This run uses the ASAP7 PDK with modified .lib files. The gates' delay, capacitance and power values were changed, so the results differ from those of the original ASAP7. The other PDK files (.lef, .gds, wire RC) are unchanged.

### config.mk
export PLATFORM = asap7
export DESIGN_NAME = btn_debounce
export DESIGN_NICKNAME = d
export VERILOG_FILES = /design/src/rtl/dbnc_pkg.sv /design/src/rtl/dbnc_chan.sv /design/src/rtl/btn_debounce.sv
export SDC_FILE = /design/constraint.sdc
export NUM_CORES = 1
export LEC_CHECK = 0
export BUFFER_PORTS_ARGS = -buffer_cell BUFx2_ASAP7_75t_R
export CORE_ASPECT_RATIO = 0.6
export CORE_MARGIN = 1
export CORE_UTILIZATION = 45
export CORNER = WC
export CTS_CLUSTER_DIAMETER = 5
export CTS_CLUSTER_SIZE = 12
export DETAILED_ROUTE_END_ITERATION = 16
export PLACE_DENSITY = 0.65
export SLEW_MARGIN = 10
export SYNTH_ARGS = -nofsm -noshare
export SYNTH_HDL_FRONTEND = slang
export SYNTH_HIERARCHICAL = 1
export SYNTH_MINIMUM_KEEP_SIZE = 0
export SYNTH_SLANG_ARGS = --single-unit
export WC_NLDM_LIB_FILES = /design/modified/asap7sc7p5t_AO_RVT_SS_nldm_211120.lib /design/modified/asap7sc7p5t_INVBUF_RVT_SS_nldm_220122.lib /design/modified/asap7sc7p5t_OA_RVT_SS_nldm_211120.lib /design/modified/asap7sc7p5t_SIMPLE_RVT_SS_nldm_211120.lib /design/modified/asap7sc7p5t_SEQ_RVT_SS_nldm_220123.lib
### constraint.sdc
# times in ps, capacitances in fF
create_clock -name clk -period 680 [get_ports clk]
set_clock_uncertainty 20 [all_clocks]
set_input_delay 68 -clock clk [delete_from_list [all_inputs] [get_ports clk]]
set_output_delay 68 -clock clk [all_outputs]
set_load 1 [all_outputs]
### src/rtl/dbnc_pkg.sv
// Shared types and helpers for the push-button / switch debouncer.
package dbnc_pkg;

  // Per-channel debounce state: two settled states, each with a pending-change state.
  typedef enum logic [1:0] {
    STABLE_LO = 2'd0,
    WAIT_HI   = 2'd1,
    STABLE_HI = 2'd2,
    WAIT_LO   = 2'd3
  } dbnc_state_t;

  // Bits needed to count 0..n-1. $clog2 gives 0 for n=1, so clamp to one bit
  // to keep every counter a legal vector.
  function automatic int cnt_width(input int n);
    int w;
    w = $clog2(n);
    return (w < 1) ? 1 : w;
  endfunction

endpackage

### src/rtl/dbnc_chan.sv
// One debounce channel: a four-state FSM that accepts a level change only
// after the synchronised input has held its new value for STABLE_TICKS
// sample ticks. Outputs are registered: level, plus one-cycle rise/fall strobes.
module dbnc_chan
  import dbnc_pkg::*;
#(
  parameter int   STABLE_TICKS = 10,
  parameter logic RESET_LEVEL  = 1'b0
) (
  input  logic clk,
  input  logic rst,    // asynchronous, active-low
  input  logic tick,   // shared sample tick from the prescaler
  input  logic s2,     // synchronised input bit
  output logic level,
  output logic rise,
  output logic fall
);

  localparam int            CW       = cnt_width(STABLE_TICKS);
  localparam logic [CW-1:0] CNT_LAST = CW'(STABLE_TICKS - 1);
  localparam dbnc_state_t   ST_RESET = RESET_LEVEL ? STABLE_HI : STABLE_LO;

  dbnc_state_t   state_q, state_d;
  logic [CW-1:0] cnt_q, cnt_d;
  logic          level_q, level_d;
  logic          rise_q, rise_d;
  logic          fall_q, fall_d;

  // Next-state logic: a contrary input in WAIT always wins over tick, so a
  // glitch is discarded even on the cycle that would otherwise accept it.
  always_comb begin
    // NOTE: every output of this block gets a default first; a path that left
    // one unassigned would infer a latch instead of combinational logic.
    state_d = state_q;
    cnt_d   = cnt_q;
    level_d = level_q;
    rise_d  = 1'b0;
    fall_d  = 1'b0;
    unique case (state_q)
      STABLE_LO: begin
        if (s2) begin
          state_d = WAIT_HI;
          cnt_d   = '0;
        end
      end
      WAIT_HI: begin
        if (!s2) begin
          state_d = STABLE_LO;
        end else if (tick) begin
          if (cnt_q == CNT_LAST) begin
            state_d = STABLE_HI;
            level_d = 1'b1;
            rise_d  = 1'b1;
          end else begin
            cnt_d = cnt_q + 1'b1;
          end
        end
      end
      STABLE_HI: begin
        if (!s2) begin
          state_d = WAIT_LO;
          cnt_d   = '0;
        end
      end
      WAIT_LO: begin
        if (s2) begin
          state_d = STABLE_HI;
        end else if (tick) begin
          if (cnt_q == CNT_LAST) begin
            state_d = STABLE_LO;
            level_d = 1'b0;
            fall_d  = 1'b1;
          end else begin
            cnt_d = cnt_q + 1'b1;
          end
        end
      end
    endcase
  end

  // State, counter and output registers; reset lands in the settled state
  // matching RESET_LEVEL so neither reset nor its release makes a strobe.
  always_ff @(posedge clk or negedge rst) begin
    if (!rst) begin
      state_q <= ST_RESET;
      cnt_q   <= '0;
      level_q <= RESET_LEVEL;
      rise_q  <= 1'b0;
      fall_q  <= 1'b0;
    end else begin
      // NOTE: non-blocking assignments so every register samples the values
      // from before the edge, independent of statement order.
      state_q <= state_d;
      cnt_q   <= cnt_d;
      level_q <= level_d;
      rise_q  <= rise_d;
      fall_q  <= fall_d;
    end
  end

  assign level = level_q;
  assign rise  = rise_q;
  assign fall  = fall_q;

endmodule

### src/rtl/btn_debounce.sv
// Input conditioner for N push-buttons / switches: 2-FF synchroniser,
// shared sample-tick prescaler and one debounce channel per input.
module btn_debounce
  import dbnc_pkg::*;
#(
  parameter int   N            = 8,
  parameter int   TICK_DIV     = 100000,
  parameter int   STABLE_TICKS = 10,
  parameter logic RESET_LEVEL  = 1'b0
) (
  input  logic         clk,
  input  logic         rst,     // asynchronous, active-low
  input  logic [N-1:0] btn_in,
  output logic [N-1:0] level,
  output logic [N-1:0] rise,
  output logic [N-1:0] fall
);

  localparam int            PW        = cnt_width(TICK_DIV);
  localparam logic [PW-1:0] PRESC_TOP = PW'(TICK_DIV - 1);

  logic [N-1:0]  s1_q, s2_q;
  logic [PW-1:0] presc_q, presc_d;
  logic          tick;

  // Two-stage synchroniser; both stages start at the reset level so the
  // channels see no change when reset is released.
  always_ff @(posedge clk or negedge rst) begin
    if (!rst) begin
      s1_q <= {N{RESET_LEVEL}};
      s2_q <= {N{RESET_LEVEL}};
    end else begin
      s1_q <= btn_in;
      s2_q <= s1_q;
    end
  end

  // Prescaler wraps 0..TICK_DIV-1; tick marks the last count. With
  // TICK_DIV=1 the counter sits at 0 and tick is high every cycle.
  assign tick = (presc_q == PRESC_TOP);

  // Next prescaler count.
  always_comb begin
    presc_d = tick ? '0 : presc_q + 1'b1;
  end

  // Prescaler register.
  always_ff @(posedge clk or negedge rst) begin
    if (!rst) presc_q <= '0;
    else      presc_q <= presc_d;
  end

  for (genvar i = 0; i < N; i++) begin : g_chan
    dbnc_chan #(
      .STABLE_TICKS (STABLE_TICKS),
      .RESET_LEVEL  (RESET_LEVEL)
    ) u_chan (
      .clk   (clk),
      .rst   (rst),
      .tick  (tick),
      .s2    (s2_q[i]),
      .level (level[i]),
      .rise  (rise[i]),
      .fall  (fall[i])
    );
  end

endmodule
### asap7_excerpts/config.mk
# Some lines of asap7/config.mk
# A value set with ?= is a default, which the design's own settings replace.
export DONT_USE_CELLS          = *x1p*_ASAP7* *xp*_ASAP7*
export DONT_USE_CELLS          += SDF* ICG*
export MIN_ROUTING_LAYER       ?= M2
export MIN_CLK_ROUTING_LAYER   ?= M4
export MAX_ROUTING_LAYER       ?= M7
### asap7_excerpts/tech.lef
# Some lines of asap7/lef/asap7_tech_1x_201209.lef
LAYER M1
  TYPE ROUTING ;
  DIRECTION VERTICAL ;
  PITCH 0.036 ;
  WIDTH 0.018 ;
END M1
LAYER M2
  TYPE ROUTING ;
  DIRECTION HORIZONTAL ;
  WIDTH 0.018 ;
  PITCH 0.045 0.036 ;
END M2
LAYER M3
  TYPE ROUTING ;
  DIRECTION VERTICAL ;
  PITCH 0.036 ;
  WIDTH 0.018 ;
END M3
LAYER M4
  TYPE ROUTING ;
  DIRECTION HORIZONTAL ;
  PITCH 0.048 ;
  WIDTH 0.024 ;
END M4
LAYER M5
  TYPE ROUTING ;
  DIRECTION VERTICAL ;
  PITCH 0.048 ;
  WIDTH 0.024 ;
END M5
LAYER M6
  TYPE ROUTING ;
  DIRECTION HORIZONTAL ;
  PITCH 0.064 ;
  WIDTH 0.032 ;
END M6
LAYER M7
  TYPE ROUTING ;
  DIRECTION VERTICAL ;
  PITCH 0.064 ;
  WIDTH 0.032 ;
  TYPE ROUTING ;
  DIRECTION VERTICAL ;
END M7
# Some lines of asap7/lef/asap7sc7p5t_28_R_1x_220121a.lef
SITE asap7sc7p5t
  CLASS CORE ;
  SIZE 0.054 BY 0.270 ;
END asap7sc7p5t
### asap7_excerpts/setRC.tcl
# Some lines of asap7/setRC.tcl
# kohm/um and fF/um, for estimates until the routed wires are extracted.
set_layer_rc -layer M2 -resistance 4.62311E-02 -capacitance 1.84542E-01
set_layer_rc -layer M3 -resistance 3.63251E-02 -capacitance 1.53955E-01
set_layer_rc -layer M4 -resistance 2.03083E-02 -capacitance 1.89434E-01
set_layer_rc -layer M5 -resistance 1.93005E-02 -capacitance 1.71593E-01
set_layer_rc -layer M6 -resistance 1.18619E-02 -capacitance 1.76146E-01
set_layer_rc -layer M7 -resistance 1.25311E-02 -capacitance 1.47030E-01
set_wire_rc -signal -resistance 3.23151E-02 -capacitance 1.73323E-01
set_wire_rc -clock -resistance 5.13971E-02 -capacitance 1.44549E-01
### asap7_excerpts/modified/cells.lib
/* modified .lib (not the original values) */
/* An excerpt, not the whole library; the values are the modified ones that the flow read. Cells:
   for some kinds of gate, the type with the most total area after synthesis. It also covers part of
   the worst setup path after layout. Delay tables are given for some arcs of that path, cut to the
   rows and columns near its slews and loads. Where several tables fit an arc's edges, the slowest
   sets its delay; tables that set no delay on this path are left out. Further tables are examples,
   with their first few index points only. All files have the units and conditions of the first.
   Everything else is left out. */
/* /design/modified/asap7sc7p5t_AO_RVT_SS_nldm_211120.lib (modified) */
library (asap7sc7p5t_AO_RVT_SS_nldm_211120) {
  delay_model : table_lookup;
  capacitive_load_unit (1,ff);
  leakage_power_unit : "1pW";
  time_unit : "1ps";
  voltage_unit : "1V";
  input_threshold_pct_fall : 50;
  input_threshold_pct_rise : 50;
  nom_voltage : 0.63;
  output_threshold_pct_fall : 50;
  output_threshold_pct_rise : 50;
  slew_lower_threshold_pct_fall : 10;
  slew_lower_threshold_pct_rise : 10;
  slew_upper_threshold_pct_fall : 90;
  slew_upper_threshold_pct_rise : 90;
  lu_table_template (delay_template_7x7_x1) {
    variable_1 : input_net_transition;
    variable_2 : total_output_net_capacitance;
  }
  cell (AOI21x1_ASAP7_75t_R) {
    area : 0.11664;
    leakage_power () {
      value : 813.947;
    }
    pin (Y) {
      direction : output;
      function : "(!A1 * !B) + (!A2 * !B)";
      timing () {
        related_pin : "A1";
        timing_sense : negative_unate;
        timing_type : combinational;
        cell_rise (delay_template_7x7_x1) {
          index_1 ("5, 10, 20");
          index_2 ("0.36, 0.72");
          values ( \
            "7.10625, 8.55659", \
            "7.80771, 9.2686", \
            "9.13521, 10.6674" \
          );
        }
      }
    }
    pin (A1) {
      direction : input;
      capacitance : 0.854443;
    }
    pin (A2) {
      direction : input;
      capacitance : 0.734842;
    }
    pin (B) {
      direction : input;
      capacitance : 0.88507;
    }
  }
}
/* /design/modified/asap7sc7p5t_INVBUF_RVT_SS_nldm_220122.lib (modified) */
library (asap7sc7p5t_INVBUF_RVT_SS_nldm_211120) {
  lu_table_template (delay_template_7x7_x1) {
    variable_1 : input_net_transition;
    variable_2 : total_output_net_capacitance;
  }
  power_lut_template (power_template_7x7_x1) {
    variable_1 : input_transition_time;
    variable_2 : total_output_net_capacitance;
  }
  cell (BUFx6f_ASAP7_75t_R) {
    area : 0.1458;
    pin (Y) {
      direction : output;
      function : "A";
      timing () {
        related_pin : "A";
        timing_sense : positive_unate;
        timing_type : combinational;
        cell_rise (delay_template_7x7_x1) {
          index_1 ("5, 10, 20, 40");
          index_2 ("23.04, 46.08, 92.16");
          values ( \
            "29.3134, 46.015, 79.2824", \
            "30.6076, 47.3311, 80.5896", \
            "32.9728, 49.7173, 83.007", \
            "37.4298, 54.1574, 87.4424" \
          );
        }
      }
    }
    pin (A) {
      direction : input;
      capacitance : 0.83943;
    }
  }
  cell (BUFx8_ASAP7_75t_R) {
    area : 0.17496;
    leakage_power () {
      value : 5874.66;
    }
    pin (Y) {
      direction : output;
      function : "A";
    }
    pin (A) {
      direction : input;
      capacitance : 0.596851;
    }
  }
  cell (INVx1_ASAP7_75t_R) {
    area : 0.04374;
    leakage_power () {
      value : 445.51;
    }
    pin (Y) {
      direction : output;
      function : "!A";
      timing () {
        related_pin : "A";
        timing_sense : negative_unate;
        timing_type : combinational;
        cell_fall (delay_template_7x7_x1) {
          index_1 ("20, 40, 80, 160");
          index_2 ("0.72, 1.44");
          values ( \
            "8.12599, 10.5306", \
            "10.9574, 14.3554", \
            "14.777, 19.6755", \
            "19.9965, 26.7606" \
          );
        }
      }
      internal_power () {
        related_pin : "A";
        rise_power (power_template_7x7_x1) {
          index_1 ("5, 10");
          index_2 ("0.72, 1.44, 2.88");
          values ( \
            "0.130395, 0.132408, 0.133839", \
            "0.126667, 0.129536, 0.131223" \
          );
        }
      }
    }
    pin (A) {
      direction : input;
      capacitance : 0.503526;
    }
  }
}
/* /design/modified/asap7sc7p5t_OA_RVT_SS_nldm_211120.lib (modified) */
library (asap7sc7p5t_OA_RVT_SS_nldm_211120) {
  lu_table_template (delay_template_7x7_x1) {
    variable_1 : input_net_transition;
    variable_2 : total_output_net_capacitance;
  }
  cell (OA211x2_ASAP7_75t_R) {
    area : 0.11664;
    leakage_power () {
      value : 1301.94;
    }
    pin (Y) {
      direction : output;
      function : "(A1 * B * C) + (A2 * B * C)";
      timing () {
        related_pin : "B";
        timing_sense : positive_unate;
        timing_type : combinational;
        when : "(A1 * A2 * C)";
        cell_fall (delay_template_7x7_x1) {
          index_1 ("5, 10, 20, 40");
          index_2 ("1.44, 2.88, 5.76");
          values ( \
            "42.1403, 47.1067, 54.9313", \
            "43.4951, 48.4754, 56.3011", \
            "46.0572, 51.0354, 58.849", \
            "51.6767, 56.6515, 64.5029" \
          );
        }
      }
    }
    pin (A1) {
      direction : input;
      capacitance : 0.488719;
    }
    pin (A2) {
      direction : input;
      capacitance : 0.519915;
    }
    pin (B) {
      direction : input;
      capacitance : 0.394137;
    }
    pin (C) {
      direction : input;
      capacitance : 0.405168;
    }
  }
}
/* /design/modified/asap7sc7p5t_SIMPLE_RVT_SS_nldm_211120.lib (modified) */
library (asap7sc7p5t_SIMPLE_RVT_SS_nldm_211120) {
  lu_table_template (delay_template_7x7_x1) {
    variable_1 : input_net_transition;
    variable_2 : total_output_net_capacitance;
  }
  power_lut_template (power_template_7x7_x1) {
    variable_1 : input_transition_time;
    variable_2 : total_output_net_capacitance;
  }
  cell (AND3x1_ASAP7_75t_R) {
    area : 0.08748;
    leakage_power () {
      value : 1206.24;
    }
    pin (Y) {
      direction : output;
      function : "(A * B * C)";
      timing () {
        related_pin : "A";
        timing_sense : positive_unate;
        timing_type : combinational;
        cell_rise (delay_template_7x7_x1) {
          index_1 ("5, 10");
          index_2 ("0.72, 1.44, 2.88");
          values ( \
            "20.3887, 24.0977, 30.5323", \
            "21.1583, 24.8454, 31.2984" \
          );
        }
      }
    }
    pin (A) {
      direction : input;
      capacitance : 0.526721;
    }
    pin (B) {
      direction : input;
      capacitance : 0.490688;
    }
    pin (C) {
      direction : input;
      capacitance : 0.489929;
    }
  }
  cell (NAND2x1_ASAP7_75t_R) {
    area : 0.08748;
    leakage_power () {
      value : 979.104;
    }
    pin (Y) {
      direction : output;
      function : "(!A) + (!B)";
      timing () {
        related_pin : "A";
        timing_sense : negative_unate;
        timing_type : combinational;
        cell_rise (delay_template_7x7_x1) {
          index_1 ("5, 10");
          index_2 ("0.72, 1.44, 2.88");
          values ( \
            "15.0962, 19.883, 29.2549", \
            "16.7544, 21.5823, 30.9931" \
          );
        }
      }
    }
    pin (A) {
      direction : input;
      capacitance : 0.73067;
    }
    pin (B) {
      direction : input;
      capacitance : 0.730311;
    }
  }
  cell (NOR2x1_ASAP7_75t_R) {
    area : 0.08748;
    leakage_power () {
      value : 838.569;
    }
    pin (Y) {
      direction : output;
      function : "(!A * !B)";
      timing () {
        related_pin : "A";
        timing_sense : negative_unate;
        timing_type : combinational;
        cell_rise (delay_template_7x7_x1) {
          index_1 ("5, 10, 20");
          index_2 ("0.72, 1.44, 2.88");
          values ( \
            "10.598, 14.132, 21.1231", \
            "11.8384, 15.3987, 22.4184", \
            "13.9857, 17.5726, 24.635" \
          );
        }
      }
    }
    pin (A) {
      direction : input;
      capacitance : 0.705154;
    }
    pin (B) {
      direction : input;
      capacitance : 0.716741;
    }
  }
  cell (OR4x1_ASAP7_75t_R) {
    area : 0.10206;
    leakage_power () {
      value : 537.134;
    }
    pin (Y) {
      direction : output;
      function : "(A) + (B) + (C) + (D)";
      timing () {
        related_pin : "B";
        timing_sense : positive_unate;
        timing_type : combinational;
        cell_fall (delay_template_7x7_x1) {
          index_1 ("5, 10, 20, 40");
          index_2 ("0.72, 1.44");
          values ( \
            "46.0902, 51.51", \
            "46.8356, 52.2696", \
            "48.3716, 53.8105", \
            "51.8118, 57.2402" \
          );
        }
      }
      internal_power () {
        related_pin : "D";
        rise_power (power_template_7x7_x1) {
          index_1 ("5, 10, 20");
          index_2 ("0.72, 1.44");
          values ( \
            "0.115227, 0.119229", \
            "0.112641, 0.116551", \
            "0.107715, 0.110418" \
          );
        }
      }
    }
    pin (A) {
      direction : input;
      capacitance : 0.487509;
    }
    pin (B) {
      direction : input;
      capacitance : 0.448694;
    }
    pin (C) {
      direction : input;
      capacitance : 0.445151;
    }
    pin (D) {
      direction : input;
      capacitance : 0.461952;
    }
  }
  cell (TIEHIx1_ASAP7_75t_R) {
    area : 0.04374;
    leakage_power () {
      value : 0.82382;
    }
    pin (H) {
      direction : output;
      function : "1";
    }
  }
  cell (XNOR2x2_ASAP7_75t_R) {
    area : 0.16038;
    leakage_power () {
      value : 1475.98;
    }
    pin (Y) {
      direction : output;
      function : "(A * B) + (!A * !B)";
      timing () {
        related_pin : "A";
        timing_sense : positive_unate;
        timing_type : combinational;
        when : "B";
        cell_rise (delay_template_7x7_x1) {
          index_1 ("5, 10");
          index_2 ("1.44, 2.88");
          values ( \
            "28.0365, 33.2107", \
            "29.2001, 34.376" \
          );
        }
      }
    }
    pin (A) {
      direction : input;
      capacitance : 0.703709;
    }
    pin (B) {
      direction : input;
      capacitance : 0.669857;
    }
  }
}
/* /design/modified/asap7sc7p5t_SEQ_RVT_SS_nldm_220123.lib (modified) */
library (asap7sc7p5t_SEQ_RVT_SS_nldm_220123) {
  lu_table_template (delay_template_7x7) {
    variable_1 : input_net_transition;
    variable_2 : total_output_net_capacitance;
  }
  power_lut_template (passive_power_template_7x1) {
    variable_1 : input_transition_time;
  }
  cell (DFFASRHQNx1_ASAP7_75t_R) {
    area : 0.37908;
    leakage_power () {
      value : 3724.08;
    }
    pin (QN) {
      direction : output;
      function : "IQN";
      timing () {
        related_pin : "CLK";
        timing_sense : non_unate;
        timing_type : rising_edge;
        cell_fall (delay_template_7x7) {
          index_1 ("20, 40");
          index_2 ("2.88, 5.76, 11.52");
          values ( \
            "66.7541, 79.2866, 99.2226", \
            "70.9717, 83.4956, 103.453" \
          );
        }
      }
    }
    pin (CLK) {
      direction : input;
      capacitance : 0.303787;
      internal_power () {
        when : "(!D * !RESETN * !SETN * !QN)";
        rise_power (passive_power_template_7x1) {
          index_1 ("5, 10");
          values ( \
            "0.29293, 0.29076" \
          );
        }
      }
    }
    pin (D) {
      direction : input;
      capacitance : 0.369468;
    }
    pin (RESETN) {
      direction : input;
      capacitance : 0.492817;
    }
    pin (SETN) {
      direction : input;
      capacitance : 0.718487;
    }
    ff (IQN,IQNN) {
      clear : "!SETN";
      clocked_on : "CLK";
      next_state : "!D";
      preset : "!RESETN";
    }
  }
}
Results with the modified .lib:
Word-level counts from Yosys, hierarchy flattened
Index checks and enable logic that the tools add are counted.

cells by class
  add/subtract/negate cells = 9
  equality and inequality tests = 129
  multiplexer cells = 233
  reductions and logical operators = 40

operators by type and width
  operator                 number
  $mux W4                  48
  $mux W2                  64
  $pmux W4 S4              8
  $mux W1                  96
  $ne A2 B2 Y1 const B     48
  $pmux W2 S4              8
  $reduce_and A7 Y1        8
  $ne A3 B2 Y1 const B     16
  $ne A3 B3 Y1 const B     16
  $reduce_and A6 Y1        8
  $add A4 B1 Y4 const B    8
  $eq A2 B2 Y1 const B     16
  $eq A4 B4 Y1 const B     8
  $ne A2 B1 Y1 const B     16
  $reduce_and A4 Y1        8
  $add A17 B1 Y17 const B  1
  $eq A17 B17 Y1 const B   1
  $mux W17                 1
  $eq A2 B1 Y1 const B     8
  $logic_not A2 Y1         8
  $pmux W1 S2              8
  $reduce_bool A2 Y1       8

storage, ports and cells
  register bits = 105
  bits of input ports = 10
  logic and storage cells = 454

Longest topological paths before layout
  depth after elaboration = 5
  mapped depth = 10

Cells and area by module
Netlist, hierarchy kept.

by module, submodules not included
  module        instances  cells an instance  area each (µm²)  sequential area each (µm²)
  dbnc_chan     8          51                 7.261            3.412
  btn_debounce  1          107                18.910           12.510

Least setup slack after synthesis
OpenSTA, ideal clock, no wires.

  path type = reg-to-reg
  from = reg presc_q[7]
  to = reg g_chan[0].u_chan.level_q
  setup time = 7.6 ps
  arrival time = 496.2 ps
  path slack = 156.2 ps
  stages on the path, launching flop included = 9
  buffers on the path = 0
  clock period less this slack = 523.8 ps
  cells stage by stage = DFFASRHQNx1 -> OR2x2 -> OR5x1 -> OR4x1 -> INVx1 -> INVx1 -> OR4x1 -> OR3x1 -> OA211x2

between the ends
  word-level cells in the longest chain between the ends = 3
  elaborated cells between the ends (all ways) = 4

RTL lines
  what                             RTL line            source
  start, declared                  btn_debounce.sv:23  logic [PW-1:0] presc_q, presc_d;
  start signal, assigned           btn_debounce.sv:50  else presc_q <= presc_d;
  $eq A17 B17 Y1 (*)               btn_debounce.sv:40  assign tick = (presc_q == PRESC_TOP);
  named net tick                   btn_debounce.sv:24  logic tick;
  $ne A2 B2 Y1 (no line)           n/a
  $reduce_and A7 Y1 (no line) (*)  n/a
  end signal, assigned             dbnc_chan.sv:95     level_q <= level_d;
  end, declared                    dbnc_chan.sv:25     logic level_q, level_d;

The timed path passes the listed nets; every way through them passes the cells marked *.
A chain may end at the register's enable or synchronous reset.

Worst setup path in the final report
  from = reg presc_q[7]
  to = reg g_chan[2].u_chan.level_q

between the ends
  word-level cells in the longest chain between the ends = 3
  elaborated cells between the ends (all ways) = 4

RTL lines
  what                             RTL line
  $eq A17 B17 Y1 (*)               btn_debounce.sv:40
  named net tick                   btn_debounce.sv:24
  $ne A2 B2 Y1 (no line)           n/a
  $reduce_and A7 Y1 (no line) (*)  n/a
  end signal, assigned             dbnc_chan.sv:95
  end, declared                    dbnc_chan.sv:25

Marked as above.

The excerpt's cells in the synthesized netlist
cells by type
  cell type                      number  total area (µm²)
  DFFASRHQNx1                    105     39.803
  INVx1                          94      4.112
  OR4x1                          29      2.960
  OA211x2                        24      2.799
  AND3x1                         28      2.449
  NAND2x1                        27      2.362
  NOR2x1                         25      2.187
  AOI21x1                        16      1.866
  BUFx8                          8       1.400
  XNOR2x2                        8       1.283
  BUFx6f                         8       1.166
  TIEHIx1                        9       0.394
  types not in the excerpt (15)  134     14.216
  total                          515     76.997

Worst setup path after layout, arc by arc
Loads are pin plus wire capacitance. Wire resistance can move a delay away from a plain table lookup.

launch
  path type = reg-to-reg
  launch clock arrival = 58.5 ps

arcs
  cell type    arc        transitions   wire delay to the input (ps)  slew at the input (ps)  load (fF)  cell delay (ps)  output arrival (ps)
  DFFASRHQNx1  CLK -> QN  rise -> fall  0.0                           24.6                    3.58       70.7             129.1
  OR2x2        B -> Y     fall -> fall  0.1                           41.5                    0.99       37.7             166.9
  OR5x1        E -> Y     fall -> fall  0.1                           13.2                    1.02       64.8             231.7
  OR4x1        D -> Y     fall -> fall  0.1                           25.0                    3.79       70.5             302.2
  INVx1        A -> Y     fall -> rise  0.5                           47.7                    0.85       13.9             316.5
  BUFx6f       A -> Y     rise -> rise  0.0                           16.0                    30.39      32.3             348.9
  INVx1        A -> Y     rise -> fall  10.7                          65.9                    1.09       15.7             375.3
  OR4x1        B -> Y     fall -> fall  0.1                           16.4                    1.29       52.1             427.4
  OR3x1        C -> Y     fall -> fall  0.1                           24.4                    1.08       42.8             470.3
  OA211x2      B -> Y     fall -> fall  0.1                           19.3                    0.53       42.7             513.1

at the end point
  arrival time = 513.2 ps
  required time = 713.3 ps
  path slack = 200.2 ps

Results with the modified .lib:
==> out/qor.yml <==
min_period_ps: 479.8
dp_hpwl_um: 777.6
gp_congestion: 0.5348
htreeDepth: 3
fin_ws_ps: 200.2
final.setup.tns_ps: 0
p_switching_mw: 0.04754
grt_max_degree: 106
clk_path_buf_depth: 2
timing.rr.end: "g_chan[2].u_chan/level"
worstHoldPathType: "in -> reg"
power.internal_mw: 0.1471
port_buffers: 33
powerDensity_nw_per_um2: 2301
grt_usage_pct: 6.223
critical_path.cell_chain: "OR2x2, OR5x1, OR4x1, INVx1, BUFx6f, INVx1, OR4x1, OR3x1, OA211x2"
dp_slack_ps: 207.0
grt_setup_unrepaired: "false"
grt_overflow: 0
setup-violations-final: 0
synth_seq_cells: 105
crit_path_max_incr_delay_ps: 71
fmax_ghz: 2.084
p_leak_nw: 577.0
num_antenna_cells: 0
ioPinCount: 34
grt_pass1_wl_mm: 1.933
wl_m4_um: 68
die_h_um: 12.13
r2r_start: "presc_q[7]"
cp_slowest_cell: "DFFASRHQNx1"
crit_required_ps: 713
hold_depth: 2
post_drt_wl_per_cell_um: 1.561
cts_buffers: 9
drive_gt1_share_pct: 20.16
p_comb_share_pct: 6.9
start_util_pct: 45.75
ys_seq_area_share_pct: 51.69
cts_resized: 0
maxCapViolCount: 0
root_buffer: "BUFx4"
critPathKind: "reg -> reg"
cp_data_arrival_time_ps: 513
wl_m3_um: 528
num_rows: 37
syn_area_um2: 77.00
p_seq_share_pct: 63.4
final-max-slew-violation-count: 0
clock-sinks: 105
clk_pin_slew_ps: 25
finalCritPeriodShare_pct: 70.56
ys_warn_count: 40
ff2ff_setup_slack_ps: 200
n_fill_cell: 880
firstDrtPassIters: 4
synth_cells: 515
flow.area_growth_from_synthesis_pct: 10.17
dp_cells: 692
min_from: "btn_in[4]"
core_um2: 168.3
crit_buf_inv: 3
die_w_um: 18.89
final_area_um2: 84.83
die_area_um2: 229.1
outcome: "completed"
cts_tree: "built"
drtIter0Drc: 124
syn-mean-instance-area_um2: 0.1495
finalHoldViolCount: 0
vias: 4727
layout.nets: 650
ant_nets: 0
drt_wl_total_mm: 1.122
drc: 0
first_global_vias: 4280
pwr-share-clk_pct: 29.7
crit_fanout: 40
dpl_cell_area_um2: 82.60
tightest_slew_ps: 231.6
r2r_cells: 9
relSlewSlack_pct: 27.64
crit_family: "simple AND/OR/NAND/NOR gates"
post_cts.repair.setup_buffers: 0
ir_drop_mv: 0.7862
viasPerCell: 6.574
stdcell_count: 719
cp-start-kind: "register"
holdPathEnd: "s1_q[4]"
worst_setup_path_end_kind: "register"
wl_m2_um: 498
synth_cell_type_count: 27
sw_frac_of_total_pct: 24.36
clock_latency_ps: 59
==> cell usage after synthesis (all sizes together) <==
master / n / share of area (%)
XOR2: 5 / 1.0
AND5: 8 / 1.2
AO22: 8 / 1.4
OAI21: 22 / 3.3
OR2: 9 / 1.0
AND3: 28 / 3.2
OA211: 24 / 3.6
NAND2: 27 / 3.1
OR3: 14 / 1.6
INV: 94 / 5.3
TIEHI: 9 / 0.51
AND2: 14 / 1.6
AOI21: 16 / 2.4
NOR3: 8 / 1.7
XNOR2: 10 / 2.1
OR5: 6 / 0.91
AO21: 17 / 1.9
BUF: 28 / 4.5
DFFASRHQN: 105 / 52
AND4: 1 / 0.13
OR4: 29 / 3.8
NOR2: 25 / 2.8
OA21: 8 / 1.1
==> worst register-to-register path, stage by stage (launching register included) <==
cell and delay, ps:
DFFASRHQNx1 71, OR2x2 38, OR5x1 65, OR4x1 71, INVx1 14, BUFx6f 32, INVx1 26, OR4x1 52
OR3x1 43, OA211x2 43
==> per-stage QoR <==
stage	hold WS, ps	utilization, %	power, mW
3_3_place_gp	17.78	49.07	0.1392
6_report	5.343	50.40	0.1952
3_5_place_dp	17.80	49.07	0.1393
4_1_cts	2.143	50.27	0.1972
5_1_grt	0.09363	50.40	0.2027
2_1_floorplan	17.50	-	0.1370
==> metal layers <==
layer  GRT usage, %  share of wire (%)  up-vias
M2            15.40                 44     2682
M1                -                  -     1838
M7                0                  0        -
M3            11.58                 47      177
M4            2.211                6.1       25
M6                0                  0        2
M5            1.528                2.3        3
==> power by group through the flow <==
stage	Combinational, mW	Sequential [mW]	Clock, mW
after floorplan	0.0116	0.125	0
after global placement	0.0127	0.127	0
after detailed placement	0.0128	0.127	0
after CTS	0.0133	0.124	0.0602
after global routing	0.0149	0.124	0.0642
final	0.0135	0.124	0.0580
==> timing repair <==
item                                    in CTS  in global routing
hold buffers                                 8                  3
endpoints found under the setup margin       0                  0
endpoints found under the hold margin        8                  3
==> sequential cells by signal, summed over array words and instances (netlist names) <==
name and count:
s2_q 8, g_chan.u_chan/state_q 16, s1_q 8, g_chan.u_chan/fall 8, presc_q 17, g_chan.u_chan/level 8
g_chan.u_chan/rise 8, g_chan.u_chan/cnt_q 32
==> layout make-up <==
type | instances | area, um^2 | area share [%]
tap | 74 | 2.158 | 2.544
clock inverter | 7 | 0.5103 | 0.6016
timing repair buffer | 46 | 3.499 | 4.125
multi-input combinational | 279 | 29.23 | 34.46
tie | 105 | 4.593 | 5.414
clock buffer | 9 | 0.9185 | 1.083
inverter | 94 | 4.112 | 4.847
sequential | 105 | 39.80 | 46.92
==> layout by cell type (no fill, tap or decap), types with 2 or more instances in the layout <==
cell type,count
AOI21x1,16
TIEHIx1,105
AO22x1,8
INVx3,2
OR3x1,14
XNOR2x1,2
INVx1,94
INVx2,3
BUFx6f,2
NOR2x1,25
DFFASRHQNx1,105
OAI21x1,22
OA211x2,24
NOR3x1,8
AND5x1,8
AND2x2,14
XNOR2x2,8
OR4x1,29
OR5x1,6
AO21x1,17
BUFx2,44
NAND2x1,27
XOR2x2,5
OA21x2,8
BUFx4,9
OR2x2,9
AND3x1,28
==> worst max-delay path by stage <==
stage                           from                      to  slack, ps  depth (start not counted)
after floorplan           presc_q[7]  g_chan[0].u_chan/level        156                          8
after global placement    presc_q[7]  g_chan[2].u_chan/level        215                          9
final                     presc_q[7]  g_chan[2].u_chan/level        200                          9
after CTS                 presc_q[7]  g_chan[4].u_chan/level        204                          9
after global routing      presc_q[7]  g_chan[4].u_chan/level        189                          9
after detailed placement  presc_q[7]  g_chan[4].u_chan/level        207                          9
==> cell families (layout without fill, tap and decap cells) <==
group,after synthesis,in the layout,synth area share [%]
flip-flops,105,105,51.69
other,9,105,0.5113
buffers and inverters,122,156,9.828
AND/OR/NAND/NOR,169,169,21.06
AO/OA/AOI/OAI,95,95,13.75
XOR/XNOR,15,15,3.162
No activity file was read; power rests on OpenSTA's default activity.
